### config.mk
export PLATFORM = ihp-sg13g2
export DESIGN_NAME = fitbit_display_scheduler
export DESIGN_NICKNAME = d
export VERILOG_FILES = /design/src/rtl/fitbit_display_scheduler_pkg.sv /design/src/rtl/fitbit_sec_tick.sv /design/src/rtl/fitbit_display_scheduler.sv
export SDC_FILE = /design/constraint.sdc
export NUM_CORES = 1
export LEC_CHECK = 0
export ABC_CLOCK_PERIOD_IN_PS = 3580
export BUFFER_PORTS_ARGS = -buffer_cell sg13g2_buf_2
export CAP_MARGIN = 20
export CORE_ASPECT_RATIO = 0.9
export CORE_MARGIN = 20
export CORE_UTILIZATION = 50
export CTS_CLUSTER_DIAMETER = 80
export CTS_CLUSTER_SIZE = 6
export DETAILED_ROUTE_END_ITERATION = 12
export HOLD_SLACK_MARGIN = 0.02
export PLACE_DENSITY = 0.81
export SETUP_SLACK_MARGIN = 0.02
export SLEW_MARGIN = 20
export SYNTH_ARGS = -nofsm -noshare
export SYNTH_HDL_FRONTEND = slang
export SYNTH_SLANG_ARGS = --single-unit
### constraint.sdc
create_clock -name clk100Mhz -period 3.58 [get_ports clk100Mhz]
set_input_delay 0.179 -clock clk100Mhz [delete_from_list [all_inputs] [get_ports clk100Mhz]]
set_output_delay 0.179 -clock clk100Mhz [all_outputs]
set_load 0.005 [all_outputs]
### src/rtl/fitbit_display_scheduler_pkg.sv
// Shared definitions for the display scheduler: mode encodings, display limits
// and decimal-point patterns.
package fitbit_display_scheduler_pkg;

  typedef enum logic [1:0] {
    MODE_STEPS  = 2'd0,
    MODE_DIST   = 2'd1,
    MODE_ACTIVE = 2'd2,
    MODE_ALERT  = 2'd3
  } mode_t;

  localparam logic [13:0] DISP_MAX = 14'd9999;

  localparam logic [3:0] DP_NONE  = 4'b0000;
  localparam logic [3:0] DP_DIST  = 4'b0010;
  localparam logic [3:0] DP_ALERT = 4'b1111;

  // ALERT never appears in the rotation, so it falls back to STEPS.
  function automatic mode_t next_rotation(input mode_t m);
    case (m)
      MODE_STEPS: return MODE_DIST;
      MODE_DIST:  return MODE_ACTIVE;
      default:    return MODE_STEPS;
    endcase
  endfunction

endpackage

### src/rtl/fitbit_sec_tick.sv
// Free-running one-second timebase: tick is high for the single cycle in which
// the cycle counter wraps back to zero.
module fitbit_sec_tick #(
  parameter int SEC_CYCLES = 100000000
) (
  input  logic clk100Mhz,
  input  logic rst,
  output logic tick
);

  localparam int CW = (SEC_CYCLES > 1) ? $clog2(SEC_CYCLES) : 1;
  localparam logic [CW-1:0] LAST = CW'(SEC_CYCLES - 1);

  logic [CW-1:0] count;

  assign tick = (count == LAST);

  always_ff @(posedge clk100Mhz or posedge rst) begin
    if (rst) begin
      count <= '0;
    end else if (tick) begin
      count <= '0;
    end else begin
      count <= count + CW'(1);
    end
  end

endmodule

### src/rtl/fitbit_display_scheduler.sv
// Rotates the 4-digit display between steps, distance and active seconds,
// with an overflow ALERT mode that preempts the rotation and then returns.
module fitbit_display_scheduler
  import fitbit_display_scheduler_pkg::*;
#(
  parameter int SEC_CYCLES = 100000000,
  parameter int DWELL_SECS = 2,
  parameter int ACT_THRESH = 32
) (
  input  logic        clk100Mhz,
  input  logic        rst,
  input  logic        stepPulse,
  input  logic [13:0] stepCount,
  input  logic [3:0]  distance,
  input  logic        OFLOW,
  input  logic        advanceReq,
  input  logic        holdReq,
  output logic [1:0]  modeSel,
  output logic [13:0] dispValue,
  output logic [3:0]  dpMask,
  output logic        modeChange
);

  localparam int DW = (DWELL_SECS > 1) ? $clog2(DWELL_SECS + 1) : 1;
  localparam int WW = (ACT_THRESH > 1) ? $clog2(ACT_THRESH + 1) : 1;
  localparam logic [DW-1:0] DWELL_LAST = DW'(DWELL_SECS - 1);
  localparam logic [WW-1:0] ACT_MAX    = WW'(ACT_THRESH);

  logic          tick;
  mode_t         mode;
  mode_t         prev_mode;
  mode_t         saved_mode;
  mode_t         leave_target;
  logic [DW-1:0] dwell;
  logic [WW-1:0] win_count;
  logic [13:0]   active_secs;
  logic          oflow_q;
  logic          oflow_rise;
  logic          armed;
  logic [13:0]   disp_next;
  logic [3:0]    dp_next;

  fitbit_sec_tick #(.SEC_CYCLES(SEC_CYCLES)) u_sec_tick (
    .clk100Mhz (clk100Mhz),
    .rst       (rst),
    .tick      (tick)
  );

  assign oflow_rise   = OFLOW && !oflow_q;
  assign leave_target = (mode == MODE_ALERT) ? saved_mode : next_rotation(mode);
  assign modeSel      = mode;

  // A pulse landing on the tick cycle belongs to the window that tick opens.
  always_ff @(posedge clk100Mhz or posedge rst) begin
    if (rst) begin
      win_count   <= '0;
      active_secs <= '0;
    end else if (tick) begin
      if (win_count >= ACT_MAX && active_secs != DISP_MAX) begin
        active_secs <= active_secs + 14'd1;
      end
      win_count <= stepPulse ? WW'(1) : '0;
    end else if (stepPulse && win_count != ACT_MAX) begin
      win_count <= win_count + WW'(1);
    end
  end

  // Priority: overflow rise, then user advance, then dwell expiry on tick.
  always_ff @(posedge clk100Mhz or posedge rst) begin
    if (rst) begin
      mode       <= MODE_STEPS;
      saved_mode <= MODE_STEPS;
      dwell      <= '0;
      oflow_q    <= 1'b0;
    end else begin
      oflow_q <= OFLOW;
      if (oflow_rise) begin
        if (mode != MODE_ALERT) begin
          saved_mode <= mode;
        end
        mode  <= MODE_ALERT;
        dwell <= '0;
      end else if (advanceReq) begin
        mode  <= leave_target;
        dwell <= '0;
      end else if (tick && (mode == MODE_ALERT || !holdReq)) begin
        if (dwell == DWELL_LAST) begin
          mode  <= leave_target;
          dwell <= '0;
        end else begin
          dwell <= dwell + DW'(1);
        end
      end
    end
  end

  always_comb begin
    disp_next = DISP_MAX;
    dp_next   = DP_NONE;
    case (mode)
      MODE_STEPS: begin
        disp_next = (OFLOW || stepCount > DISP_MAX) ? DISP_MAX : stepCount;
      end
      MODE_DIST: begin
        disp_next = {10'd0, distance} * 14'd5;
        dp_next   = DP_DIST;
      end
      MODE_ACTIVE: begin
        disp_next = active_secs;
      end
      default: begin
        disp_next = DISP_MAX;
        dp_next   = DP_ALERT;
      end
    endcase
  end

  // armed holds the display steady for the first cycle out of reset.
  always_ff @(posedge clk100Mhz or posedge rst) begin
    if (rst) begin
      prev_mode  <= MODE_STEPS;
      modeChange <= 1'b0;
      dispValue  <= '0;
      dpMask     <= DP_NONE;
      armed      <= 1'b0;
    end else begin
      armed      <= 1'b1;
      prev_mode  <= mode;
      modeChange <= (mode != prev_mode);
      if (armed) begin
        dispValue <= disp_next;
        dpMask    <= dp_next;
      end
    end
  end

endmodule

---- Yosys cells after proc, flatten, opt, wreduce, memory -nomap -nowiden ----
Cells that the tools add are included.
storage, ports and cells
  word-level logic and storage cells ...... 61
  bits of input ports ..................... 24
  register bits ........................... 76
  output and inout port bits .............. 21
cells by class
  order comparisons ....................... 2
  equality and inequality tests ........... 9
  $mul .................................... 1
  add/sub/neg operators ................... 4
  muxes and demuxes ....................... 17
  reduce and logical (&&, ||, !) cells .... 16
operators by type and width
  operator                 number
  $pmux W14 S3             1
  $add A27 B1 Y27 const B  1
  $eq A27 B27 Y1 const B   1
  $mux W27                 1
  $mux W2                  9
  $add A14 B1 Y14 const B  1
  $gt A14 B14 Y1 const B   1
  $mux W14                 1
  $ne A14 B14 Y1 const B   1
  $mux W6                  2
  $pmux W4 S2              1
  $mul A4 B3 Y7 const B    1
  $add A6 B1 Y6 const B    1
  $ge A6 B6 Y1 const B     1
  $ne A6 B6 Y1 const B     1
  $reduce_and A2 Y1        3
  $reduce_bool A3 Y1       2
  $eq A2 B1 Y1 const B     2
  $eq A2 B2 Y1 const B     2
  $logic_and A1 B1 Y1      4
  $pmux W2 S2              1
  $add A2 B1 Y2 const B    1
  $logic_not A1 Y1         2
  $logic_not A2 Y1         1
  6 further kinds          7

---- Depth between registers and ports, before layout ----
Gate-level depths: netlist (run 1).
  word-level depth ........................ 7
  mapped depth ............................ 7
  gate-level depth less buffers ........... 6

---- By module ----
From an unflattened synthesis (run 1), not the netlist that was laid out.
second synthesis, totals
  cells, all modules ...................... 375
  area total of the unflattened synthesis .. 6676.6 um^2
by module, submodules not included
  module                    cells each  times used  area each (um^2)
  fitbit_display_scheduler  255         1           4350.5
  fitbit_sec_tick           120         1           2326.1

---- Worst setup path before layout (run 1) ----
No wires, ideal clock.
  kind .................................... flip-flop to flip-flop
  start point ............................. reg u_sec_tick.count[0]
  end point ............................... reg active_secs[13]
  buffers on the path ..................... 1
  clock period less this slack ............ 1441 ps
  slack ................................... 2139 ps
  cell stages (with the launch flop) ...... 8
  arrival time ............................ 1318 ps
  cells stage by stage .................... dfrbpq_1 nand4_1 nor3_2 and3_2 and4_1 buf_2 nand4_1 xnor2_1
between the ends
  word-level cells in the longest chain between the ends .. 2
ends and longest elaborated chain
  element                             line                            text
  from (decl)                         fitbit_sec_tick.sv:14           logic [CW-1:0] count;
  from (signal assigned)              fitbit_sec_tick.sv:24           count <= count + CW'(1);
  $eq A27 B27 Y1                      fitbit_sec_tick.sv:16           assign tick = (count == LAST);
  $reduce_and A2 Y1 (no source line)  -
  to (signal assigned)                fitbit_display_scheduler.sv:60  active_secs <= active_secs + 14'd1;
  to (decl)                           fitbit_display_scheduler.sv:36  logic [13:0] active_secs;
No other way between the ends.
A chain may end at the register's enable or synchronous reset.

---- Final worst setup path (run 1) ----
  start point ............................. reg u_sec_tick.count[0]
  end point ............................... reg u_sec_tick.count[23]
between the ends
  word-level cells in the longest chain between the ends .. 2
  elaborated cells between the ends (all ways) .. 3
  those cells by class .................... add/sub (1); eq/ne (1); mux (1)
ends and longest elaborated chain
  element                                            line                                          text
  $add A27 B1 Y27 or $eq A27 B27 Y1 (tied branches)  fitbit_sec_tick.sv:24, fitbit_sec_tick.sv:16
  $mux W27 *                                         fitbit_sec_tick.sv:21                         end else if (tick) begin
Every way passes the cells marked *; elsewhere a longest branch is shown, timed or not.

==> run_results.csv, run 1 <==
group,metric,value,unit
status,status,"complete, but fails checks",
status,failed_checks,"max-fanout violations",
finish,nFillCells,601,
route,routed_via_density,6.12,
yosys,ys_ff_latch,74,
sta,slew_viol_final,0,
clocking,cts_htree_levels,4,
placement,dpl_cell_area,6890,sq um
yosys,syn-cell-area,6440,sq um
power_and_ir_drop,clkPwrFrac,25.6,%
clocking,cts_tree,"done",
yosys,synth_top_area_cell,"dfrbpq_1",
hold_path,min_path_type,"input port to flop",
sta,rsz0062_at_grt,"false",
yosys,syn_area_per_cell,17.6,sq um
yosys,synthTopCellsByArea,"dfrbpq_1 56%, xnor2_1 7.9%, nor2_1 4.5%, o21ai_1 4.5%, nand2_1 3.4%",
global_routing,grt_usage,6.29,%
finish,seqCellArea,3630,sq um
yosys,yosysTopAreaCellShare,56.3,%
power_and_ir_drop,vdd_drop_max,5.29,mV
route,finalWirelength,10.4,mm
clocking,cts_inserted_buffers,17,
power_and_ir_drop,combPwrFrac,13.0,%
sta,whs,0.0475,ns
floorplan,dieWidth,160,um
critical_path,rrSetupSlack,1.67,ns
route,post_drt_wl_per_cell,23.7,um
route,drt_first_iter_violations,127,
floorplan,nWellTaps,0,
clocking,cts_setup_buffers,0,
critical_path,cp.arrival,2.12,ns
sta,tns,0,ns
sta,tightest_slew,0.455,ns
finish,layout-drive-gt1-share,14.7,%
global_routing,antenna_found_initial,0,
power_and_ir_drop,p_int,1740,uW
critical_path,critical_path_class,"flop to flop",
route,drc,0,
clocking,cts.sink_count,74,
placement,hpwlAfterDp,8.06,mm
route,vias,2698,
sta,drv_fanout,1,
yosys,synthCells,365,
hold_path,hp-start,"stepPulse",
finish,multi_input_area,2580,sq um
power_and_ir_drop,switchingPower,410,uW
floorplan,start_util,53.0,%
critical_path,crit_family,"simple AND/OR/NAND/NOR gates",
power_and_ir_drop,seqPwrFrac,61.4,%
route,ant_nets,0,
yosys,syn_nets,389,
route,first_pass_iters,4,
global_routing,global_route.overflow_total,0,
floorplan,ios,45,
sta,hold_viol,0,
sta,finClkSkew,0.00481,ns
critical_path,r2r-start,"u_sec_tick.count[0]",
sta,max_slew_margin,81.8,%
yosys,ys_warn_count,1,
yosys,seq_area_frac_synth,56.3,%
clocking,clock_latency,0.33,ns
placement,portBuffers,44,
critical_path,critical_path.slowest_cell,"nand4_1",
floorplan,die_area,23600,sq um
global_routing,grt_pass1_vias,2794,
clocking,cts.clk_slew.worst_paths,0.03,ns
critical_path,critPathLaunchType,"flop",
power_and_ir_drop,power_density,293,nW/um^2
critical_path,crit_chain,"nand4_1, nor3_1, nand4_1, nor3_1, xnor2_1, nor2_1",
yosys,synth_cell_types,31,
sta,period_minus_slack,1.91,ns
clocking,clock-root-buffer,"buf_4",
power_and_ir_drop,power.switching_fraction,19.0,%
finish,fin_nets,461,
clocking,clock_path_buffers,2,
floorplan,core,12100,sq um
sta,post-route-period-util,53.3,%
critical_path,path_buf_inv,0,
floorplan,rows,27,
global_routing,grt_pass1_wl,17.1,mm
critical_path,end_kind,"flop",
critical_path,critPathMaxStageDelay,0.49,ns
sta,setup_viol,0,
run,maxCapViolCount,0,
finish,num_antenna_cells,0,
finish,syn_to_final_growth,13.9,%
critical_path,crit_path_max_fanout,8,
floorplan,die_h,148,um
critical_path,startpoint,"u_sec_tick.count[0]",
global_routing,grt_max_degree,17,
finish,final_cell_area,7330,sq um
placement,gp_congestion,0.585,
power_and_ir_drop,power.leakage,0.347,uW
sta,clock.fmax,0.524,GHz
critical_path,crit_required,3.79,ns
[per-layer routing]
| layer | share of wire [%] | wire (um) | vias to the layer above | global-route usage (%) |
|---|---|---|---|---|
| Metal2 | 51 | 5360 | 1208 | 15.6 |
| Metal5 | 0 | 0 | - | 0 |
| Metal3 | 46 | 4790 | 61 | 10.3 |
| Metal4 | 2.7 | 280 | 0 | 0 |
| Metal1 | - | - | 1429 | - |
[sequential cells by signal (all words and copies together) (netlist names)]
name and flops:
prev_mode 2, armed 1, u_sec_tick.count 27, dpMask 2, saved_mode 2, modeSel 2, dispValue 14, dwell 2
oflow_q 1, active_secs 14, win_count 6, modeChange 1
[power groups by stage]
| stage | Combinational [uW] | Clock, uW | Sequential, uW |
|---|---|---|---|
| final | 280 | 551 | 1320 |
| after global placement | 273 | 0 | 1330 |
| after CTS | 285 | 563 | 1320 |
| after global routing | 315 | 596 | 1330 |
| after detailed placement | 282 | 0 | 1330 |
| after floorplan | 172 | 0 | 1320 |
[placed cells by master, fill, tap and decap left out]
cell            n
and2_1          3
nor4_2          2
mux2_1          1
a21oi_1        18
nor2b_1         7
or4_1           1
dfrbpq_1       74
a221oi_1        3
buf_1          23
a21o_1          1
and4_1          2
and3_2          1
nor2_1         40
nor4_1          4
nor3_2          1
dlygate4sd3_1   1
xor2_1         15
o21ai_1        32
or3_1           1
buf_2          44
a22oi_1         3
inv_1          27
nor3_1         13
nand2b_1        9
nand3b_1        3
nand4_1        10
and3_1          1
nand2_1        30
buf_8          16
buf_4           1
tiehi           1
or2_1           3
xnor2_1        35
nand3_1        15
[final timing paths]
kind | to | cells after the start
worst max-delay path | u_sec_tick.count[23] | 6
worst min-delay path | win_count[0] | 3
worst max register to register | u_sec_tick.count[23] | 6
worst min register to register | dwell[1] | 2
max in group asynchronous | dispValue[1] | 6
min in group asynchronous | u_sec_tick.count[10] | 2
[cell type report]
type,count,share of cell area (%)
inverters,21,1.56
flip-flops and latches,74,49.4
clock buffers,17,5.34
tie cells,1,0.0990
repair buffers,68,7.94
multi-input cells,254,35.2
clock inverters,6,0.445
[Yosys cell counts, drive strengths merged]
cell    number
a21o         1
a21oi       18
a221oi       3
a22oi        3
and2         3
and3         2
and4         2
buf         15
dfrbpq      74
inv         21
mux2         1
nand2       30
nand2b       9
nand3       15
nand3b       3
nand4       10
nor2        40
nor2b        7
nor3        14
nor4         6
o21ai       32
or2          3
or3          1
or4          1
tiehi        1
xnor2       35
xor2        15
[kinds of logic (layout without fill, tap and decap cells)]
kind of cell	count (synthesis)	count (layout)	synth area share (%)
buffers and inverters	36	112	3.52
flip-flops	74	74	56.3
other	1	1	0.113
XOR/XNOR	50	50	11.3
multiplexers	1	1	0.282
AO/OA/AOI/OAI	57	57	8.42
AND/OR/NAND/NOR	146	146	20.1
[worst min-delay path: stages]
cell     delay (ns)
buf_2          0.07
o21ai_1        0.05
o21ai_1        0.05
[per-stage QoR]
stage | util, % | total power [uW] | setup slack [ns] | cells
after CTS | 60.4 | 2170 | 1.65 | 441
after global routing | 60.4 | 2240 | 1.42 | 441
final | 60.4 | 2150 | 1.67 | 441
after global placement | 56.7 | 1600 | 1.80 | 417
after floorplan | - | 1490 | 1.91 | 365
after detailed placement | 56.7 | 1620 | 1.67 | 417
[repair_timing]
| item | 4_1_cts | 5_1_grt |
|---|---|---|
| endpoints found under the hold margin | 1 | 0 |
| setup endpoints to repair | 0 | 0 |
| gates resized for setup | 0 | 0 |
| hold buffers | 1 | 0 |
No activity file was read; power rests on OpenSTA's default activity.
==> run 2, diff against run 1 <==
--- a/config.mk
+++ b/config.mk
@@ -5,7 +5,7 @@
 export SDC_FILE = /design/constraint.sdc
 export NUM_CORES = 1
 export LEC_CHECK = 0
-export ABC_CLOCK_PERIOD_IN_PS = 3580
+export ABC_CLOCK_PERIOD_IN_PS = 1720
 export BUFFER_PORTS_ARGS = -buffer_cell sg13g2_buf_2
 export CAP_MARGIN = 20
 export CORE_ASPECT_RATIO = 0.9
@@ -15,7 +15,7 @@
 export CTS_CLUSTER_SIZE = 6
 export DETAILED_ROUTE_END_ITERATION = 12
 export HOLD_SLACK_MARGIN = 0.02
-export PLACE_DENSITY = 0.81
+export PLACE_DENSITY = 0.84
 export SETUP_SLACK_MARGIN = 0.02
 export SLEW_MARGIN = 20
 export SYNTH_ARGS = -nofsm -noshare
==> constraint.sdc (replaced) <==
create_clock -name clk100Mhz -period 1.72 [get_ports clk100Mhz]
set_input_delay 0.086 -clock clk100Mhz [delete_from_list [all_inputs] [get_ports clk100Mhz]]
set_output_delay 0.086 -clock clk100Mhz [all_outputs]
set_load 0.005 [all_outputs]
==> run 2 against run 1 <==
- the flow still finishes with violations (max-fanout violations)
- first-iteration DRC count rose by 3.1%
- sequential power rose by 110%
- total power increased by 110%
- critical path depth up 1
- sequential share of layout area decreased by 1.7 points
- clock skew grew 0.00082 ns
- wire length is 8.5% higher
- clock power up 110%
- count of clock-buffer cells in the layout stayed put
- die area did not move
- critical endpoint is now modeSel[0]
==> run_results.csv, run 2 (synthesized netlist as in run 1, its figures left out) <==
group,metric,value,unit
status,status,"complete, but fails checks",
status,failed_checks,"max-fanout violations",
critical_path,critical_path_class,"flop to flop",
placement,hpwlAfterDp,8.44,mm
finish,largest_reg_flops,27,
global_routing,antenna_found_initial,0,
placement,dpl_cell_area,6950,sq um
clocking,cts.sink_count,74,
clocking,cts.clk_slew.worst_paths,0.03,ns
route,vias,2824,
finish,top_regs,"u_sec_tick.count: 27 flops, active_secs: 14 flops, dispValue: 14 flops",
sta,tightest_slew,0.294,ns
power_and_ir_drop,power_density,598,nW/um^2
sta,post-route-period-util,90.2,%
sta,setup_viol,0,
placement,gp_congestion,0.566,
route,post_drt_wl_per_cell,24.5,um
power_and_ir_drop,power.leakage,0.340,uW
finish,fin_cells,463,
global_routing,global_route.overflow_total,0,
route,ant_nets,0,
clocking,cts_htree_levels,4,
placement,dp.cells,425,
sta,hold_viol,0,
power_and_ir_drop,vdd_drop_max,8.11,mV
floorplan,nWellTaps,0,
global_routing,grt_usage,6.74,%
floorplan,core,12100,sq um
sta,drv_fanout,1,
sta,rsz0062_at_grt,"false",
floorplan,ios,45,
clocking,clock_latency,0.33,ns
route,first_pass_iters,4,
floorplan,dieWidth,160,um
floorplan,rows,27,
finish,nFillCells,558,
run,maxCapViolCount,0,
critical_path,end_kind,"flop",
global_routing,grt_max_degree,17,
floorplan,start_util,53.0,%
clocking,clock_path_buffers,2,
route,drc,0,
sta,max_slew_margin,88.3,%
finish,num_antenna_cells,0,
finish,largest_register,"u_sec_tick.count",
finish,fin_nets,483,
sta,period_minus_slack,1.55,ns
clocking,clock-root-buffer,"buf_4",
finish,final_cell_area,7600,sq um
critical_path,cp.arrival,1.77,ns
sta,whs,0.0546,ns
floorplan,die_h,148,um
floorplan,die_area,23600,sq um
route,metal4_length,472,um
clocking,cts_tree,"done",
route,dr_wl_metal3,4.77,mm
sta,finClkSkew,0.00563,ns
finish,layout_common_cells,"74 x dfrbpq_1, 44 x buf_2, 40 x nor2_1",
critical_path,critPathLaunchType,"flop",
route,drt_first_iter_violations,131,
route,drt-metal2-wl,6.09,mm
placement,portBuffers,44,
route,finalWirelength,11.3,mm
finish,syn_to_final_growth,18.0,%
route,top_layer,"Metal4",
global_routing,grt_pass1_wl,18.1,mm
finish,layout-drive-gt1-share,14.3,%
sta,clock.fmax,0.644,GHz
clocking,cts_resized,0,
route,routed_via_density,6.10,
hold_path,min_path_type,"input port to flop",
critical_path,crit_required,1.93,ns
sta,slew_viol_final,0,
finish,final_common_cell,"dfrbpq_1",
global_routing,grt_pass1_vias,2894,
sta,tns,0,ns
clocking,cts_inserted_buffers,17,
critical_path,crit_path_max_fanout,6,
finish,fin_util,62.6,%
[run 2: cell count changes in the layout (fill, tap and decap cells not counted)]
cell	delta
buf_4	+1
buf_1	+10
dlygate4sd3_1	+11
[run 2: layer usage]
layer	vias to the layer above	track usage, %
Metal1	1482	-
Metal2	1267	17.7
Metal3	75	10.0
Metal4	0	0.215
Metal5	-	0
[run 2: what timing repair did]
item,4_1_cts,5_1_grt
endpoints found under the setup margin,0,3
hold buffers,12,0
hold endpoints to repair,13,0
setup buffers,0,3
[run 2: area by class of cell]
type	instances	area [sq um]	area share [%]
sequential	74	3630	47.7
multi-input combinational	254	2580	33.9
clock inverter	6	32.7	0.430
clock buffer	17	392	5.16
timing repair buffer	90	849	11.2
tie	1	7.26	0.0955
inverter	21	114	1.50
[run 2: path summary, 6_finish.rpt]
kind                                      from       endpoint  slack, ns  depth (start not counted)
setup / recovery           u_sec_tick.count[0]     modeSel[0]       0.17                          7
max in group asynchronous                  rst  dispValue[13]       1.07                          4
setup reg to reg           u_sec_tick.count[0]     modeSel[0]       0.17                          7
hold reg to reg                       dwell[1]       dwell[1]       0.28                          2
hold / removal                    stepCount[9]   dispValue[9]       0.05                          5
min in group asynchronous                  rst   win_count[1]       0.10                          2
[run 2: worst max-delay path: stages, from the launching register on]
cell and delay (ns):
dfrbpq_1 0.24, nand4_1 0.31, nor3_2 0.16, buf_1 0.15, nand3_1 0.15, o21ai_1 0.23
a21oi_1 0.11, nand2b_1 0.09
[run 2: through the flow]
stage / setup WS, ns / power, uW
after floorplan: 0.138 / 3110
after global placement: 0.231 / 3340
after detailed placement: 0.129 / 3370
after CTS: 0.125 / 4560
after global routing: 0.0314 / 4710
final: 0.168 / 4540
[run 2: power by group]
group          switching, uW  total, uW  internal, uW
clock                    455       1170           711
combinational            326        611           285
sequential               120       2770          2650
==> run 3, diff against run 2 <==
--- a/config.mk
+++ b/config.mk
@@ -15,7 +15,7 @@
 export CTS_CLUSTER_SIZE = 6
 export DETAILED_ROUTE_END_ITERATION = 12
 export HOLD_SLACK_MARGIN = 0.02
-export PLACE_DENSITY = 0.84
+export PLACE_DENSITY_LB_ADDON = 0.3
 export SETUP_SLACK_MARGIN = 0.02
 export SLEW_MARGIN = 20
 export SYNTH_ARGS = -nofsm -noshare
==> run 3 against run 2 <==
- critical path type unchanged
- combinational power down 0.8%
- sequential cell count did not move
- sequential power about the same
- highest routed layer unchanged
- die area stayed put
- utilization fell by 0.060 points
- the run still ends with max-fanout violations unresolved
- largest cell class unchanged
- first-iteration DRC count is 0.76% higher
- register-to-register slack hardly changed
- non-clock buffer count shrank 1
==> run_results.csv, run 3 (synthesized netlist as in run 1, its figures left out) <==
group,metric,value,unit
power_and_ir_drop,total_power,4520,uW
route,drt_first_iter_violations,132,
critical_path,reg2reg_depth,6,
floorplan,ios,45,
floorplan,core,12100,sq um
finish,layout_common_cells,"74 x dfrbpq_1, 44 x buf_2, 40 x nor2_1",
finish,top_regs,"u_sec_tick.count: 27 flops, active_secs: 14 flops, dispValue: 14 flops",
sta,finClkSkew,0.00365,ns
route,routed_via_density,5.87,
power_and_ir_drop,power.leakage,0.328,uW
finish,final_common_cell,"dfrbpq_1",
finish,fin_nets,482,
sta,hold_viol,0,
route,vias,2711,
critical_path,crit_required,1.94,ns
clocking,cts_inserted_buffers,17,
route,first_pass_iters,4,
sta,max_slew_margin,89.0,%
run,maxCapViolCount,0,
status,status,"complete, but fails checks",
sta,setup_viol,0,
critical_path,crit_path_max_fanout,8,
critical_path,end_kind,"flop",
critical_path,critical_path_class,"flop to flop",
sta,tightest_slew,0.277,ns
global_routing,global_route.overflow_total,0,
clocking,clock-root-buffer,"buf_4",
clocking,cts.sink_count,74,
floorplan,dieWidth,160,um
global_routing,grt_pass1_vias,2819,
global_routing,grt_max_degree,17,
sta,period_minus_slack,1.55,ns
route,drc,0,
placement,portBuffers,44,
clocking,cts.clk_slew.worst_paths,0.03,ns
clocking,cts_htree_levels,4,
critical_path,rrSetupSlack,0.17,ns
floorplan,start_util,53.0,%
route,finalWirelength,10.5,mm
global_routing,grt_usage,6.44,%
floorplan,die_area,23600,sq um
route,post_drt_wl_per_cell,22.7,um
hold_path,min_path_type,"input port to asynchronous set/reset pin",
critical_path,critPathLaunchType,"flop",
sta,post-route-period-util,90.3,%
placement,gp_congestion,0.550,
finish,syn_to_final_growth,17.9,%
sta,rsz0062_at_grt,"false",
finish,largest_register,"u_sec_tick.count",
global_routing,antenna_found_initial,0,
sta,drv_fanout,1,
finish,num_antenna_cells,0,
finish,nFillCells,607,
sta,clock.fmax,0.644,GHz
global_routing,grt_pass1_wl,17.1,mm
finish,largest_reg_flops,27,
sta,tns,0,ns
route,ant_nets,0,
power_and_ir_drop,vdd_drop_max,9.96,mV
floorplan,rows,27,
status,failed_checks,"max-fanout violations",
placement,hpwlAfterDp,8.07,mm
clocking,cts_tree,"done",
clocking,clock_latency,0.34,ns
power_and_ir_drop,power_density,595,nW/um^2
clocking,cts_resized,0,
critical_path,cp.arrival,1.77,ns
sta,slew_viol_final,0,
floorplan,die_h,148,um
finish,layout-drive-gt1-share,14.3,%
clocking,clock_path_buffers,2,
floorplan,nWellTaps,0,
-- run 3: cell types whose count changed in the layout (fill, tap and decap cells not counted), sizes merged --
cell	before	now
buf	95	94
-- run 3: repair_timing --
action | in CTS | in global routing
hold buffers | 12 | 0
endpoints found under the setup margin | 0 | 6
setup buffers | 0 | 2
endpoints found under the hold margin | 14 | 0
-- run 3: final timing paths --
kind                                      from         endpoint
setup / recovery           u_sec_tick.count[8]  active_secs[13]
hold / removal                             rst     win_count[1]
setup reg to reg           u_sec_tick.count[8]  active_secs[13]
hold reg to reg                       dwell[1]         dwell[1]
max in group asynchronous                  rst   active_secs[1]
min in group clk100Mhz           stepCount[10]    dispValue[10]
-- run 3: final cells by class --
cell class,count,area [sq um],area share (%)
inverter,21,114,1.51
clock inverter,6,32.7,0.430
sequential,74,3630,47.7
tie,1,7.26,0.0956
clock buffer,17,392,5.16
timing repair buffer,89,842,11.1
multi-input combinational,254,2580,34.0
-- run 3: stage by stage --
stage          instance area [sq um]  setup slack [ns]  util, %  cells  hold WS, ns
2_1_floorplan                   6440             0.138        -    365        0.118
3_3_place_gp                    6950             0.198     57.2    425        0.206
3_5_place_dp                    6950            0.0828     57.2    425        0.206
4_1_cts                         7570            0.0789     62.3    460       0.0228
5_1_grt                         7590            0.0377     62.5    462       0.0214
6_report                        7590             0.166     62.5    462       0.0263
-- run 3: report_power, final --
group	total (uW)	switching (uW)	internal (uW)
Clock	1160	447	711
Combinational	606	321	286
Sequential	2750	108	2650
-- run 3: per-layer routing --
metal	wire [um]	global-route usage [%]
Metal5	0	0
Metal4	315	0
Metal3	4790	10.5
Metal2	5400	15.9
-- run 3: worst max-delay path, cell delays in order, from the launching register on --
cell	delay [ns]
dfrbpq_1	0.20
or4_1	0.21
nor4_1	0.24
and3_2	0.26
and4_1	0.26
nand4_1	0.16
xnor2_1	0.11
